--- config.mk ---
export PLATFORM = asap7
export DESIGN_NAME = fifo_param
export DESIGN_NICKNAME = d
export VERILOG_FILES = /design/src/rtl/fifo_param_pkg.sv /design/src/rtl/fifo_wrap_ptr.sv /design/src/rtl/fifo_param.sv
export SDC_FILE = /design/constraint.sdc
export NUM_CORES = 1
export LEC_CHECK = 0
export ABC_CLOCK_PERIOD_IN_PS = 670
export BUFFER_PORTS_ARGS = -buffer_cell BUFx2_ASAP7_75t_R
export CAP_MARGIN = 10
export CORE_ASPECT_RATIO = 0.6
export CORE_MARGIN = 2
export CORE_UTILIZATION = 55
export CORNER = WC
export CTS_BUF_LIST = BUFx8_ASAP7_75t_R
export DETAILED_ROUTE_END_ITERATION = 10
export PLACE_DENSITY = 0.75
export SLEW_MARGIN = 20
export SYNTH_ARGS = -nofsm -noshare
export SYNTH_HDL_FRONTEND = slang
export SYNTH_SLANG_ARGS = --single-unit
--- constraint.sdc ---
# times in ps, capacitances in fF
create_clock -name clk -period 670 [get_ports clk]
set_input_delay 33.5 -clock clk [delete_from_list [all_inputs] [get_ports clk]]
set_output_delay 33.5 -clock clk [all_outputs]
set_load 1 [all_outputs]
--- src/rtl/fifo_param_pkg.sv ---
// fifo_param_pkg
//   Shared helpers for the parametrised FIFO:
//   - cw(depth):        width of an occupancy counter that can hold 0..depth
//   - pw(depth):        width of a pointer that indexes 0..depth-1
//   - params_ok(...):   legality of the depth / threshold combination
package fifo_param_pkg;

    function automatic int cw(input int depth);
        return $clog2(depth + 1);
    endfunction

    // A one-entry pointer still needs one bit so the port is never zero-width.
    function automatic int pw(input int depth);
        return (depth <= 2) ? 1 : $clog2(depth);
    endfunction

    function automatic bit params_ok(input int depth, input int af_lvl, input int ae_lvl);
        return (depth >= 2) && (af_lvl >= 0) && (af_lvl <= depth) &&
               (ae_lvl >= 0) && (ae_lvl < depth);
    endfunction

endpackage

--- src/rtl/fifo_wrap_ptr.sv ---
// fifo_wrap_ptr
//   Storage pointer that counts 0..DEPTH-1 and wraps back to 0. DEPTH need not
//   be a power of two, so the wrap is an explicit compare rather than rollover.
// Ports:
//   clk    rising-edge clock
//   rst_n  asynchronous active-low reset (ptr -> 0)
//   clr    synchronous return to 0, takes priority over inc
//   inc    advance by one entry
//   ptr    current pointer value
module fifo_wrap_ptr
    import fifo_param_pkg::*;
#(
    parameter int DEPTH = 10
) (
    input  logic                   clk,
    input  logic                   rst_n,
    input  logic                   clr,
    input  logic                   inc,
    output logic [pw(DEPTH)-1:0]   ptr
);

    localparam int PW = pw(DEPTH);
    localparam logic [PW-1:0] LAST = PW'(DEPTH - 1);

    always_ff @(posedge clk or negedge rst_n) begin
        if (!rst_n) begin
            ptr <= '0;
        end else if (clr) begin
            ptr <= '0;
        end else if (inc) begin
            ptr <= (ptr == LAST) ? '0 : ptr + PW'(1);
        end
    end

endmodule

--- src/rtl/fifo_param.sv ---
// fifo_param
//   Parametrised single-clock FIFO with occupancy count, almost-full/empty
//   thresholds, sticky overflow/underflow flags and a synchronous flush.
//
// Handshake: wr/rd are requests, not valid/ready pairs. A write is taken when
//   wr is high and the FIFO is not full, or when it is full but a read is
//   taken in the same cycle. A read is taken when rd is high and the FIFO is
//   not empty; its data appears on dout one clock later, qualified by a
//   one-cycle rd_valid pulse. Requests that cannot be taken are dropped and
//   recorded in the sticky overflow/underflow flags.
//
// Ports:
//   clk, rst_n     clock, asynchronous active-low reset
//   flush          synchronous empty; overrides wr/rd, leaves dout and flags
//   wr, din        write request and data
//   rd             read request
//   dout, rd_valid registered read data and its one-cycle update pulse
//   count          current occupancy
//   empty, full    count==0, count==DEPTH
//   almost_full    count>=AF_LVL
//   almost_empty   count<=AE_LVL
//   clr_err        clears overflow/underflow (a same-cycle new event wins)
//   overflow       sticky: a write was dropped
//   underflow      sticky: a read was dropped
module fifo_param
    import fifo_param_pkg::*;
#(
    parameter int WIDTH  = 8,
    parameter int DEPTH  = 10,
    parameter int AF_LVL = DEPTH - 2,
    parameter int AE_LVL = 2
) (
    input  logic                   clk,
    input  logic                   rst_n,
    input  logic                   flush,
    input  logic                   wr,
    input  logic [WIDTH-1:0]       din,
    input  logic                   rd,
    output logic [WIDTH-1:0]       dout,
    output logic                   rd_valid,
    output logic [cw(DEPTH)-1:0]   count,
    output logic                   empty,
    output logic                   full,
    output logic                   almost_full,
    output logic                   almost_empty,
    input  logic                   clr_err,
    output logic                   overflow,
    output logic                   underflow
);

    localparam int CW = cw(DEPTH);
    localparam int PW = pw(DEPTH);

    if (!params_ok(DEPTH, AF_LVL, AE_LVL)) begin : g_bad_params
        $error("fifo_param: illegal DEPTH/AF_LVL/AE_LVL combination");
    end

    logic [WIDTH-1:0] mem [DEPTH];
    logic [PW-1:0]    wptr;
    logic [PW-1:0]    rptr;
    logic             wa;
    logic             ra;
    logic             ovf_evt;
    logic             unf_evt;

    // Flags decode only the registered count.
    assign empty        = (count == '0);
    assign full         = (count == CW'(DEPTH));
    assign almost_full  = (count >= CW'(AF_LVL));
    assign almost_empty = (count <= CW'(AE_LVL));

    // When full, empty is necessarily low, so wr & rd at full is always a
    // matched pop+push. When empty, a same-cycle read is refused: no fall-through.
    assign ra      = !flush && rd && !empty;
    assign wa      = !flush && wr && (!full || rd);
    assign ovf_evt = !flush && wr && full && !rd;
    assign unf_evt = !flush && rd && empty;

    fifo_wrap_ptr #(.DEPTH(DEPTH)) u_wptr (
        .clk   (clk),
        .rst_n (rst_n),
        .clr   (flush),
        .inc   (wa),
        .ptr   (wptr)
    );

    fifo_wrap_ptr #(.DEPTH(DEPTH)) u_rptr (
        .clk   (clk),
        .rst_n (rst_n),
        .clr   (flush),
        .inc   (ra),
        .ptr   (rptr)
    );

    // Storage carries no reset.
    always_ff @(posedge clk) begin
        if (wa) begin
            mem[wptr] <= din;
        end
    end

    always_ff @(posedge clk or negedge rst_n) begin
        if (!rst_n) begin
            count <= '0;
        end else if (flush) begin
            count <= '0;
        end else if (wa && !ra) begin
            count <= count + CW'(1);
        end else if (ra && !wa) begin
            count <= count - CW'(1);
        end
    end

    // dout keeps its last value through flush and idle cycles.
    always_ff @(posedge clk or negedge rst_n) begin
        if (!rst_n) begin
            dout     <= '0;
            rd_valid <= 1'b0;
        end else begin
            rd_valid <= ra;
            if (ra) begin
                dout <= mem[rptr];
            end
        end
    end

    // A new event in the same cycle as clr_err leaves the flag set.
    always_ff @(posedge clk or negedge rst_n) begin
        if (!rst_n) begin
            overflow  <= 1'b0;
            underflow <= 1'b0;
        end else begin
            overflow  <= ovf_evt || (overflow  && !clr_err);
            underflow <= unf_evt || (underflow && !clr_err);
        end
    end

endmodule

==> run summary, run 1 <==
DETAILED ROUTING
----------------------------------------------------------------------------------------
Detail Route Antenna Nets                                                              0
Drc violations                                                                         0
Number of DRC markers after the initial detailed-route iteration                     135
Router iterations before antenna repair                                                4
Routed wire length                                                               1.48 mm
Post-detailed-route wirelength per cell                                          2.26 um
Average via count per standard cell                                                 7.55
Count of vias placed by the detailed router                                         4937

POWER
----------------------------------------------------------------------------------------
Internal Dissipation                                                            0.289 mW
Cell Pwr Density                                                             5500 mW/mm2
Share of total power consumed by net switching                                     33.3%
Leakage                                                                           883 nW
Clock group share of total power                                                   21.8%
Switching power of the nets                                                     0.145 mW
Power share of the combinational group                                             31.9%
IR drop worst, VDD                                                             0.00168 V
Sequential power share                                                             46.3%

SYNTH
----------------------------------------------------------------------------------------
Share of the synthesized area in the top cell type                                 31.1%
Post-Syn Instances                                                                   562
Top flip-flop cell by instance count after synthesis                        DFFHQNx1_ASAP7_75t_R
FFs w/ async S/R, synth                                                            22.3%
Area share of and/or/nand/nor cells after synthesis                                25.3%
Number of distinct library cells after synthesis                                      34
Xor-xnor portion of the synthesized cell area                                     0.427%
Synth area leaders                                                          DFFHQNx1_ASAP7_75t_R (31%), NAND2x1_ASAP7_75t_R (14%), DFFASRHQNx1_ASAP7_75t_R (12%)
Most area-hungry cell type in the Yosys netlist                             DFFHQNx1_ASAP7_75t_R
Total of warnings raised by yosys                                                      1
Avg Inst Size Synth                                                            0.134 um2
Adder and majority cell fraction of the synthesized area                          0.272%
Register bit total from synthesis                                                    103
Complex-gate fraction of the synthesized area                                      23.3%
Commonest cells in the synthesized netlist                                  NAND2x1_ASAP7_75t_R (120), DFFHQNx1_ASAP7_75t_R (80), OA21x2_ASAP7_75t_R (65)
Sequential-to-total area share from yosys stat                                     42.7%
Most frequent cell after synthesis                                          NAND2x1_ASAP7_75t_R
Area of the mapped netlist                                                      75.1 um2
Dominant combinational cell family by area after synthesis                  simple AND/OR/NAND/NOR gates

FLOORPLANNING
----------------------------------------------------------------------------------------
Top-Level Pins                                                                        33
Width of the die                                                                 19.1 um
Total die area                                                                   249 um2
Die Y-Extent                                                                     13.1 um
Placeable Area                                                                   130 um2
Row Count                                                                             32
Starting density of the core                                                       57.9%

CELLS AND AREA
----------------------------------------------------------------------------------------
Filler cell count in the final layout                                                672
Antenna diodes                                                                         0
Post-Layout Cell Count                                                               654
Layout Area Growth over Synthesis                                                  5.30%
Final instance area                                                             79.1 um2
Number of nets in the finished design                                                600
Share of final-layout standard cells stronger than drive strength 1                29.0%

CRITICAL PATH
----------------------------------------------------------------------------------------
Crit path cell chain                                                        AND4x1 > OR3x2 > INVx2 > OA211x2 > OA21x2 > OR3x1
Buffers and inverters on the worst path                                                1
Launching element type of the critical path                                    flip-flop
Slowest Stage Delay on Critical Path                                              132 ps
Arrival time at the worst endpoint                                                624 ps
Kind of end point of the critical path                                         flip-flop
Category of cells accounting for the largest share of critical-path delay   simple AND/OR/NAND/NOR gates
Crit path max-delay cell type                                               DFFASRHQNx1_ASAP7_75t_R
Class of the most critical setup path                                       flip-flop to flip-flop
Required @ worst endpoint                                                         743 ps
Max FO, Critical Path                                                                 16

CLOCK NETWORK
----------------------------------------------------------------------------------------
Buffer depth of the longest clock path                                                 2
Count of instances resized after the clock tree is built                               0
Clock tree root buffer cell                                                 BUFx8_ASAP7_75t_R
Clock net sink count                                                                 103
Post CTS Setup Buffer Count                                                            0
Clock latency on the worst-skew pair                                               80 ps
Number of buffers created by CTS                                                       9
Deepest level of the CTS H-tree                                                        3
Clock tree from TritonCTS                                                           done
Clk pin slew, worst setup/hold paths                                               30 ps

STA
----------------------------------------------------------------------------------------
Final critical delay including setup and external delays                          551 ps
RSZ-0062 raised after global routing                                                  no
Maximum achievable frequency                                                    1810 MHz
Period Utilization, post-route                                                     82.3%
Hold violation total from the final report                                             7
Setup TNS after final layout                                                        0 ps
Max Slew Vio Count                                                                     0
Transition time at the pin with the least slew margin                             245 ps
WHS                                                                             -3.39 ps
Post-route clock skew                                                            5.22 ps
Number of failing setup endpoints in the final timing report                           0
Worst rel slew slack                                                               23.6%

GLOBAL ROUTE
----------------------------------------------------------------------------------------
M2 GRT Util                                                                        18.3%
Number of global-route vias before repair                                           4452
GR peak layer                                                                         M2
Grt M3 use                                                                         13.1%
Global routing usage on M4                                                         2.65%
First-pass GRT wire length                                                       2.36 mm
Total overflow reported by the global router                                           0
Largest net degree at the start of global routing                                     35
Total track usage                                                                  7.35%

PLACED DESIGN
----------------------------------------------------------------------------------------
Post-DP HPWL                                                                     1.04 mm
Count of input and output buffers                                                     32
Routability Congestion                                                             0.569
Placed standard-cell area                                                       76.1 um2
Post-Place Cells                                                                     632

FLOW RUN
----------------------------------------------------------------------------------------
MaxCap Viol Count                                                                      0

OUTCOME
----------------------------------------------------------------------------------------
Status                                                                      complete, but fails checks
Failing checks                                                               hold timing

MIN PATH
----------------------------------------------------------------------------------------
Tightest Hold Check Type                                                    input port to async pin

==> worst paths after layout <==
| kind | from | to | slack [ps] | cells after the start |
|---|---|---|---|---|
| max | count[3]$_DFFE_PN0P_ | count[2]$_DFFE_PN0P_ | 119 | 6 |
| min | rst_n | underflow$_DFF_PN0_ | -3 | 2 |
| max reg2reg | count[3]$_DFFE_PN0P_ | count[2]$_DFFE_PN0P_ | 119 | 6 |
| min reg2reg | dout[1]$_DFFE_PN0P_ | dout[1]$_DFFE_PN0P_ | 84 | 1 |
| max in group asynchronous | rst_n | u_rptr.ptr[0]$_DFFE_PN0P_ | 629 | 2 |
| min in group clk | din[0] | mem[8][0]$_DFFE_PP_ | 6 | 2 |
==> cell families after synthesis <==
logic type               Yosys count
AND/OR/NAND/NOR                  212
AO/OA/AOI/OAI                    159
buffers and inverters             84
XOR/XNOR                           2
flip-flops                       103
adder cells (fa/ha/maj)            1
other                              1
==> registers in the layout, indices dropped and copies added, names as in the netlist <==
signal,cells
u_rptr.ptr,4
mem,80
underflow,1
dout,8
overflow,1
rd_valid,1
count,4
u_wptr.ptr,4
==> layer usage <==
layer	wire length, um	share of wire (%)
M7	0	0
M2	621	42
M4	178	12
M5	43	2.9
M3	637	43
M6	0	0
==> power groups by stage <==
stage / logic (mW) / clock network, mW / registers, mW
floorplan: 0.123 / 0 / 0.201
global placement: 0.137 / 0 / 0.205
detailed placement: 0.138 / 0 / 0.206
CTS: 0.139 / 0.0950 / 0.201
global route: 0.147 / 0.0998 / 0.203
finish: 0.139 / 0.0948 / 0.202
==> final cells by class <==
type	count	area [um2]	area share [%]
inverter	30	1.34	1.70
sequential	103	32.0	40.5
clock inverter	7	0.860	1.09
clock buffer	9	1.57	1.99
tap	64	1.87	2.36
multi-input combinational	374	37.0	46.8
timing repair buffer	44	3.41	4.31
tie	23	1.01	1.27
==> metrics by stage <==
stage / utilization [%] / power (mW) / hold slack [ps] / worst slack, ps
floorplan: - / 0.324 / 5.25 / 209
global placement: 58.5 / 0.342 / 53.7 / 147
detailed placement: 58.7 / 0.344 / 54.7 / 133
CTS: 60.8 / 0.436 / 0.117 / 129
global route: 61.0 / 0.450 / 2.80 / 110
finish: 61.0 / 0.435 / -3.39 / 119
==> cells in the final DEF, fill, tap and decap left out, types with 5 or more instances in the layout <==
cell | netlist | final
BUFx2_ASAP7_75t_R | 28 | 38
OAI21x1_ASAP7_75t_R | 9 | 9
INVx1_ASAP7_75t_R | 28 | 28
OR3x1_ASAP7_75t_R | 6 | 6
DFFASRHQNx1_ASAP7_75t_R | 23 | 23
BUFx8_ASAP7_75t_R | 0 | 9
AOI22x1_ASAP7_75t_R | 8 | 8
NOR2x1_ASAP7_75t_R | 37 | 37
AND2x2_ASAP7_75t_R | 17 | 17
AND4x1_ASAP7_75t_R | 10 | 10
AO21x1_ASAP7_75t_R | 46 | 46
OR4x1_ASAP7_75t_R | 10 | 10
AND3x1_ASAP7_75t_R | 5 | 5
TIEHIx1_ASAP7_75t_R | 1 | 23
DFFHQNx1_ASAP7_75t_R | 80 | 80
OA21x2_ASAP7_75t_R | 65 | 65
AO33x2_ASAP7_75t_R | 16 | 16
NAND2x1_ASAP7_75t_R | 120 | 120
==> worst register-to-register path: stages, from the launching register on <==
cell and delay [ps]:
DFFASRHQNx1_ASAP7_75t_R 132, AND4x1_ASAP7_75t_R 96, OR3x2_ASAP7_75t_R 83, INVx2_ASAP7_75t_R 71, OA211x2_ASAP7_75t_R 82, OA21x2_ASAP7_75t_R 37
OR3x1_ASAP7_75t_R 43
==> repair_timing <==
item | CTS | global route
hold buffers | 4 | 0
setup endpoints to repair | 0 | 0
hold endpoints to repair | 25 | 0
(Power assumes the default switching activity.)
==> inputs of run 2 (changes only) <==
--- a/config.mk
+++ b/config.mk
@@ -5,7 +5,7 @@
 export SDC_FILE = /design/constraint.sdc
 export NUM_CORES = 1
 export LEC_CHECK = 0
-export ABC_CLOCK_PERIOD_IN_PS = 670
+export ABC_CLOCK_PERIOD_IN_PS = 551
 export BUFFER_PORTS_ARGS = -buffer_cell BUFx2_ASAP7_75t_R
 export CAP_MARGIN = 10
 export CORE_ASPECT_RATIO = 0.6
==> constraint.sdc (replaced) <==
# times in ps, capacitances in fF
create_clock -name clk -period 551 [get_ports clk]
set_input_delay 27.55 -clock clk [delete_from_list [all_inputs] [get_ports clk]]
set_output_delay 27.55 -clock clk [all_outputs]
set_load 1 [all_outputs]
==> run summary, run 2 (same netlist as run 1, synthesis figures left out) <==
OUTCOME
----------------------------------------------------------------------------------
Status                                                                finished, final reports clean

CLOCK NETWORK
----------------------------------------------------------------------------------
Clock tree from TritonCTS                                                     done
Buffer depth of the longest clock path                                           2   unchanged
Clock tree root buffer cell                                           BUFx8_ASAP7_75t_R
Deepest level of the CTS H-tree                                                  3   unchanged
Post CTS Setup Buffer Count                                                      0   unchanged
Number of buffers created by CTS                                                 9   unchanged
Count of instances resized after the clock tree is built                         0   unchanged
Clock net sink count                                                           103   unchanged
Clk pin slew, worst setup/hold paths                                         31 ps   about the same
Hold Buf Count CTS                                                               9   +5
Clock latency on the worst-skew pair                                         81 ps   about the same

CELLS AND AREA
----------------------------------------------------------------------------------
End-of-flow core utilization                                                 62.1%   +1.2 points
Number of nets in the finished design                                          614   +2.3%
Antenna diodes                                                                   0   unchanged
Most common library cell in the layout ignoring fill and taps         NAND2x1_ASAP7_75t_R
Post-Layout Cell Count                                                         668   +2.1%
Largest registers                                                     mem: 80 flops, dout: 8 flops
Largest register FFs                                                            80   unchanged
Most used cells in the layout excluding fill and tap cells            NAND2x1_ASAP7_75t_R (120), DFFHQNx1_ASAP7_75t_R (80), OA21x2_ASAP7_75t_R (65)
Share of final-layout standard cells stronger than drive strength 1          30.6%   +1.6 points
Largest register by flop count                                                 mem
Layout Area Growth over Synthesis                                            7.30%
Final instance area                                                       80.6 um2   +1.9%

STA
----------------------------------------------------------------------------------
Maximum achievable frequency                                              1990 MHz   +9.8%
Final critical delay including setup and external delays                    502 ps   -49.4 ps
RSZ-0062 raised after global routing                                            no
Number of failing setup endpoints in the final timing report                     0   unchanged
Max Slew Vio Count                                                               0   unchanged
Post-route worst setup slack                                               49.0 ps   -69.6 ps
Post-route clock skew                                                      5.37 ps   +0.152 ps
Period Utilization, post-route                                               91.1%   +8.8 points
Transition time at the pin with the least slew margin                       224 ps   -20.1 ps
Worst rel slew slack                                                         29.9%   +6.3 points
Setup TNS after final layout                                                  0 ps   unchanged
Hold violation total from the final report                                       0   -7
WHS                                                                        3.27 ps   +6.66 ps

POWER
----------------------------------------------------------------------------------
Clock group share of total power                                             22.9%   +1.1 points
Internal Dissipation                                                      0.360 mW   +24%
Leakage                                                                     904 nW   +2.4%
IR drop worst, VDD                                                       0.00207 V   +23%
Sequential power share                                                       45.6%   -0.7 points
Switching power of the nets                                               0.178 mW   +23%
Share of total power consumed by net switching                               33.1%   -0.25 points
Power share of the combinational group                                       31.5%   -0.4 points
Cell Pwr Density                                                       6680 mW/mm2   +21%
Total power                                                               0.539 mW   +24%

FLOW RUN
----------------------------------------------------------------------------------
MaxCap Viol Count                                                                0   unchanged

PLACED DESIGN
----------------------------------------------------------------------------------
Count of input and output buffers                                               32   unchanged
Placed standard-cell area                                                 76.9 um2   +1.0%
Post-Place Cells                                                               643   +1.7%
Routability Congestion                                                       0.577   +1.4%
Post-placement setup slack                                                 57.1 ps   -76.2 ps
Post-DP HPWL                                                               1.02 mm   -2.6%

GLOBAL ROUTE
----------------------------------------------------------------------------------
Number of global-route vias before repair                                     4490   +0.85%
Largest net degree at the start of global routing                               35   unchanged
First-pass GRT wire length                                                 2.31 mm   -2.4%
Total track usage                                                            7.17%   -0.19 points
Total overflow reported by the global router                                     0   unchanged

DETAILED ROUTING
----------------------------------------------------------------------------------
Drc violations                                                                   0   unchanged
Routed wire length                                                         1.46 mm   -1.3%
Count of vias placed by the detailed router                                   5052   +2.3%
Number of DRC markers after the initial detailed-route iteration               169   +25%
Post-detailed-route wirelength per cell                                    2.19 um   -3.4%
Detail Route Antenna Nets                                                        0   unchanged
Average via count per standard cell                                           7.56   +0.18%
Router iterations before antenna repair                                          4   unchanged

FLOORPLANNING
----------------------------------------------------------------------------------
Total die area                                                             249 um2   unchanged
Top-Level Pins                                                                  33   unchanged
Row Count                                                                       32   unchanged
Starting density of the core                                                 57.9%   unchanged
Die Y-Extent                                                               13.1 um   unchanged
Placeable Area                                                             130 um2   unchanged
Width of the die                                                           19.1 um   unchanged

CRITICAL PATH
----------------------------------------------------------------------------------
Launching element type of the critical path                              flip-flop
Class of the most critical setup path                                 flip-flop to flip-flop
Endpoint of the worst-slack reg-to-reg timing path                    count[2]$_DFFE_PN0P_
Launch instance of the worst register-to-register path                count[0]$_DFFE_PN0P_
Slack of the worst reg-to-reg path                                           49 ps   -70 ps
Required @ worst endpoint                                                   602 ps   -141 ps
Count of cells along the worst register-to-register path                         7   +1
Kind of end point of the critical path                                   flip-flop
Arrival time at the worst endpoint                                          553 ps   -71 ps
Max FO, Critical Path                                                            7   -9

MIN PATH
----------------------------------------------------------------------------------
Critical hold path startpoint                                               din[0]
Endpoint with the worst hold slack                                    mem[8][0]$_DFFE_PP_
Tightest Hold Check Type                                              input port to flip-flop
Worst hold path depth                                                            2

-- run 2: changes by cell type in the layout (fill, tap and decap cells not counted), sizes merged --
cell     delta
CKINVDC     +2
INV         -3
BUF        +15
-- run 2: worst max path at each step --
stage,startpoint,endpoint,slack [ps],depth (start not counted)
after global routing,count[0]$_DFFE_PN0P_,count[2]$_DFFE_PN0P_,34,7
after detailed placement,count[0]$_DFFE_PN0P_,count[2]$_DFFE_PN0P_,57,7
final,count[0]$_DFFE_PN0P_,count[2]$_DFFE_PN0P_,49,7
after floorplan,count[2]$_DFFE_PN0P_,count[2]$_DFFE_PN0P_,90,8
after CTS,count[0]$_DFFE_PN0P_,count[2]$_DFFE_PN0P_,53,7
after global placement,count[2]$_DFFE_PN0P_,count[2]$_DFFE_PN0P_,78,7
-- run 2: power groups by stage --
stage | Sequential, mW | Combinational (mW) | Clock, mW
2_1_floorplan | 0.244 | 0.149 | 0
3_3_place_gp | 0.251 | 0.166 | 0
3_5_place_dp | 0.251 | 0.168 | 0
4_1_cts | 0.246 | 0.170 | 0.123
5_1_grt | 0.248 | 0.179 | 0.129
6_report | 0.246 | 0.170 | 0.123
-- run 2: cell type report --
class                           instances  area (um2)
Clock buffer                           10        1.75
Tie cell                               23        1.01
Multi-Input combinational cell        374        37.0
Clock inverter                          6        1.28
Fill cell                             671        49.1
Timing Repair Buffer                   58        4.32
Inverter                               30        1.34
Tap cell                               64        1.87
Sequential cell                       103        32.0
-- run 2: routing by layer --
| layer | vias up | GRT usage, % | wire, um |
|---|---|---|---|
| M1 | 1949 | - | - |
| M2 | 2755 | 18.2 | 621 |
| M3 | 319 | 12.9 | 643 |
| M4 | 29 | 2.15 | 160 |
| M5 | 0 | 1.60 | 37 |
| M6 | 0 | 0 | 0 |
| M7 | - | 0 | 0 |
-- run 2: critical path: stages, from the launching register on --
cell	delay (ps)
DFFASRHQNx1_ASAP7_75t_R	119
AND4x1_ASAP7_75t_R	91
NAND2x1_ASAP7_75t_R	39
AO21x1_ASAP7_75t_R	44
FAx1_ASAP7_75t_R	64
OA211x2_ASAP7_75t_R	60
OA21x2_ASAP7_75t_R	31
OR3x1_ASAP7_75t_R	23
==> inputs of run 3 (changes only) <==
--- a/config.mk
+++ b/config.mk
@@ -10,12 +10,13 @@
 export CAP_MARGIN = 10
 export CORE_ASPECT_RATIO = 0.6
 export CORE_MARGIN = 2
-export CORE_UTILIZATION = 55
+export CORE_UTILIZATION = 40
 export CORNER = WC
 export CTS_BUF_LIST = BUFx8_ASAP7_75t_R
 export DETAILED_ROUTE_END_ITERATION = 10
-export PLACE_DENSITY = 0.75
-export SLEW_MARGIN = 20
+export PLACE_DENSITY = 0.58
+export SLEW_MARGIN = 10
 export SYNTH_ARGS = -nofsm -noshare
 export SYNTH_HDL_FRONTEND = slang
 export SYNTH_SLANG_ARGS = --single-unit
+export TNS_END_PERCENT = 5
==> run summary, run 3 (same netlist as run 1, synthesis figures left out) <==
STA
----------------------------------------------------------------------------------
Transition time at the pin with the least slew margin                       225 ps   +0.719 ps
RSZ-0062 raised after global routing                                            no
Number of failing setup endpoints in the final timing report                     0   unchanged
Post-route clock skew                                                      5.43 ps   +0.0540 ps
Worst rel slew slack                                                         29.6%   -0.22 points
Setup TNS after final layout                                                  0 ps   unchanged
Final critical delay including setup and external delays                    504 ps   +1.65 ps
Hold violation total from the final report                                       0   unchanged
Period Utilization, post-route                                               91.4%   +0.30 points
Max Slew Vio Count                                                               0   unchanged
Maximum achievable frequency                                              1990 MHz   -0.33%

CRITICAL PATH
----------------------------------------------------------------------------------
Slack of the worst reg-to-reg path                                           47 ps   -2 ps
Kind of end point of the critical path                                   flip-flop
Arrival time at the worst endpoint                                          555 ps   +2 ps
Endpoint of the worst-slack reg-to-reg timing path                    count[2]$_DFFE_PN0P_
Launch instance of the worst register-to-register path                count[0]$_DFFE_PN0P_
Required @ worst endpoint                                                   602 ps   about the same
Count of cells along the worst register-to-register path                         7   unchanged
Max FO, Critical Path                                                            7   unchanged
Class of the most critical setup path                                 flip-flop to flip-flop
Launching element type of the critical path                              flip-flop

CELLS AND AREA
----------------------------------------------------------------------------------
Layout Area Growth over Synthesis                                            7.41%
Share of final-layout standard cells stronger than drive strength 1          30.4%   -0.23 points
End-of-flow core utilization                                                 44.7%   -17 points
Most common library cell in the layout ignoring fill and taps         NAND2x1_ASAP7_75t_R
Largest register by flop count                                                 mem
Most used cells in the layout excluding fill and tap cells            NAND2x1_ASAP7_75t_R (120), DFFHQNx1_ASAP7_75t_R (80), OA21x2_ASAP7_75t_R (65)
Largest register FFs                                                            80   unchanged
Number of nets in the finished design                                          612   -0.33%
Antenna diodes                                                                   0   unchanged
Largest registers                                                     mem: 80 flops, dout: 8 flops

DETAILED ROUTING
----------------------------------------------------------------------------------
Post-detailed-route wirelength per cell                                    2.35 um   +7.3%
M2 Routed Length                                                            761 um   +23%
Routed wire length                                                         1.59 mm   +8.9%
Drc violations                                                                   0   unchanged
Detail Route Antenna Nets                                                        0   unchanged
Number of DRC markers after the initial detailed-route iteration               154   -8.9%
Router iterations before antenna repair                                          4   unchanged
M3 WL                                                                       675 um   +5.0%
M4 WL post-DR                                                               127 um   -21%
Average via count per standard cell                                           7.44   -1.7%
Count of vias placed by the detailed router                                   5042   -0.20%

CLOCK NETWORK
----------------------------------------------------------------------------------
Buffer depth of the longest clock path                                           2   unchanged
Clock tree root buffer cell                                           BUFx8_ASAP7_75t_R
Number of buffers created by CTS                                                 9   unchanged
Clk pin slew, worst setup/hold paths                                         31 ps   about the same
Post CTS Setup Buffer Count                                                      0   unchanged
Deepest level of the CTS H-tree                                                  3   unchanged
Clock latency on the worst-skew pair                                         81 ps   about the same
Clock tree from TritonCTS                                                     done
Clock net sink count                                                           103   unchanged

FLOORPLANNING
----------------------------------------------------------------------------------
Starting density of the core                                                 41.6%   -16 points
Total die area                                                             317 um2   +27%
Die Y-Extent                                                               14.6 um   +12%
Width of the die                                                           21.7 um   +14%
Row Count                                                                       38   +19%
Placeable Area                                                             181 um2   +39%
Top-Level Pins                                                                  33   unchanged

POWER
----------------------------------------------------------------------------------
Cell Pwr Density                                                       6630 mW/mm2   -0.76%
IR drop worst, VDD                                                       0.00239 V   +15%
Leakage                                                                     898 nW   -0.68%

OUTCOME
----------------------------------------------------------------------------------
Status                                                                finished, final reports clean

MIN PATH
----------------------------------------------------------------------------------
Critical hold path startpoint                                               din[2]
Worst hold path depth                                                            2   unchanged
Tightest Hold Check Type                                              input port to flip-flop
Endpoint with the worst hold slack                                    mem[9][2]$_DFFE_PP_

FLOW RUN
----------------------------------------------------------------------------------
MaxCap Viol Count                                                                0   unchanged

PLACED DESIGN
----------------------------------------------------------------------------------
Post-DP HPWL                                                               1.11 mm   +9.1%
Count of input and output buffers                                               32   unchanged
Routability Congestion                                                       0.549   -4.8%

GLOBAL ROUTE
----------------------------------------------------------------------------------
Total overflow reported by the global router                                     0   unchanged
Total track usage                                                            6.07%   -1.1 points
Largest net degree at the start of global routing                               35   unchanged
Number of global-route vias before repair                                     4470   -0.45%
First-pass GRT wire length                                                 2.46 mm   +6.6%

## run 3: per-layer routing
| layer | share of wire [%] | track usage, % | vias to the layer above |
|---|---|---|---|
| M1 | - | - | 1946 |
| M2 | 48 | 15.7 | 2805 |
| M3 | 42 | 10.7 | 261 |
| M4 | 8.0 | 2.16 | 30 |
| M5 | 1.7 | 0.977 | 0 |
| M6 | 0 | 0 | 0 |
| M7 | 0 | 0 | - |
## run 3: layout make-up
class,count,area (um2)
fill,889,99.9
multi-input combinational,374,37.0
sequential,103,32.0
timing repair buffer,56,4.14
tap,76,2.22
clock buffer,10,1.75
inverter,30,1.34
clock inverter,6,1.20
tie,23,1.01
## run 3: metrics by stage
stage	power, mW	hold WS (ps)	instances	instance area [um2]	setup WS (ps)
after floorplan	0.393	-0.698	584	76.1	90.4
after global placement	0.420	49.1	656	77.3	75.4
after detailed placement	0.421	48.0	656	77.3	55.2
after CTS	0.538	1.10	678	80.7	49.4
after global routing	0.555	0.278	678	80.7	28.0
final	0.535	2.18	678	80.7	47.4
## run 3: worst max-delay path by stage
| stage | startpoint | end | slack, ps |
|---|---|---|---|
| after floorplan | count[2]$_DFFE_PN0P_ | count[2]$_DFFE_PN0P_ | 90 |
| final | count[0]$_DFFE_PN0P_ | count[2]$_DFFE_PN0P_ | 47 |
| after CTS | count[0]$_DFFE_PN0P_ | count[2]$_DFFE_PN0P_ | 49 |
| after global placement | count[0]$_DFFE_PN0P_ | count[2]$_DFFE_PN0P_ | 75 |
| after global routing | count[0]$_DFFE_PN0P_ | count[2]$_DFFE_PN0P_ | 28 |
| after detailed placement | count[0]$_DFFE_PN0P_ | count[2]$_DFFE_PN0P_ | 55 |
## run 3: where the power goes
group | leakage (nW) | switching [mW] | total (mW) | internal (mW)
registers | 314 | 0.0276 | 0.244 | 0.216
logic | 540 | 0.0830 | 0.172 | 0.0885
clock network | 43.2 | 0.0652 | 0.119 | 0.0538
## run 3: repair_timing
action                                 in CTS  in global routing
setup endpoints to repair                   0                  0
endpoints found under the hold margin      28                  0
resized for setup                           0                  0
hold buffers                                6                  0
## run 3: worst max-delay path, cell delays in order (launching register included)
cell,delay [ps]
DFFASRHQNx1_ASAP7_75t_R,120
AND4x1_ASAP7_75t_R,89
NAND2x1_ASAP7_75t_R,38
AO21x1_ASAP7_75t_R,44
FAx1_ASAP7_75t_R,67
OA211x2_ASAP7_75t_R,61
OA21x2_ASAP7_75t_R,31
OR3x1_ASAP7_75t_R,23
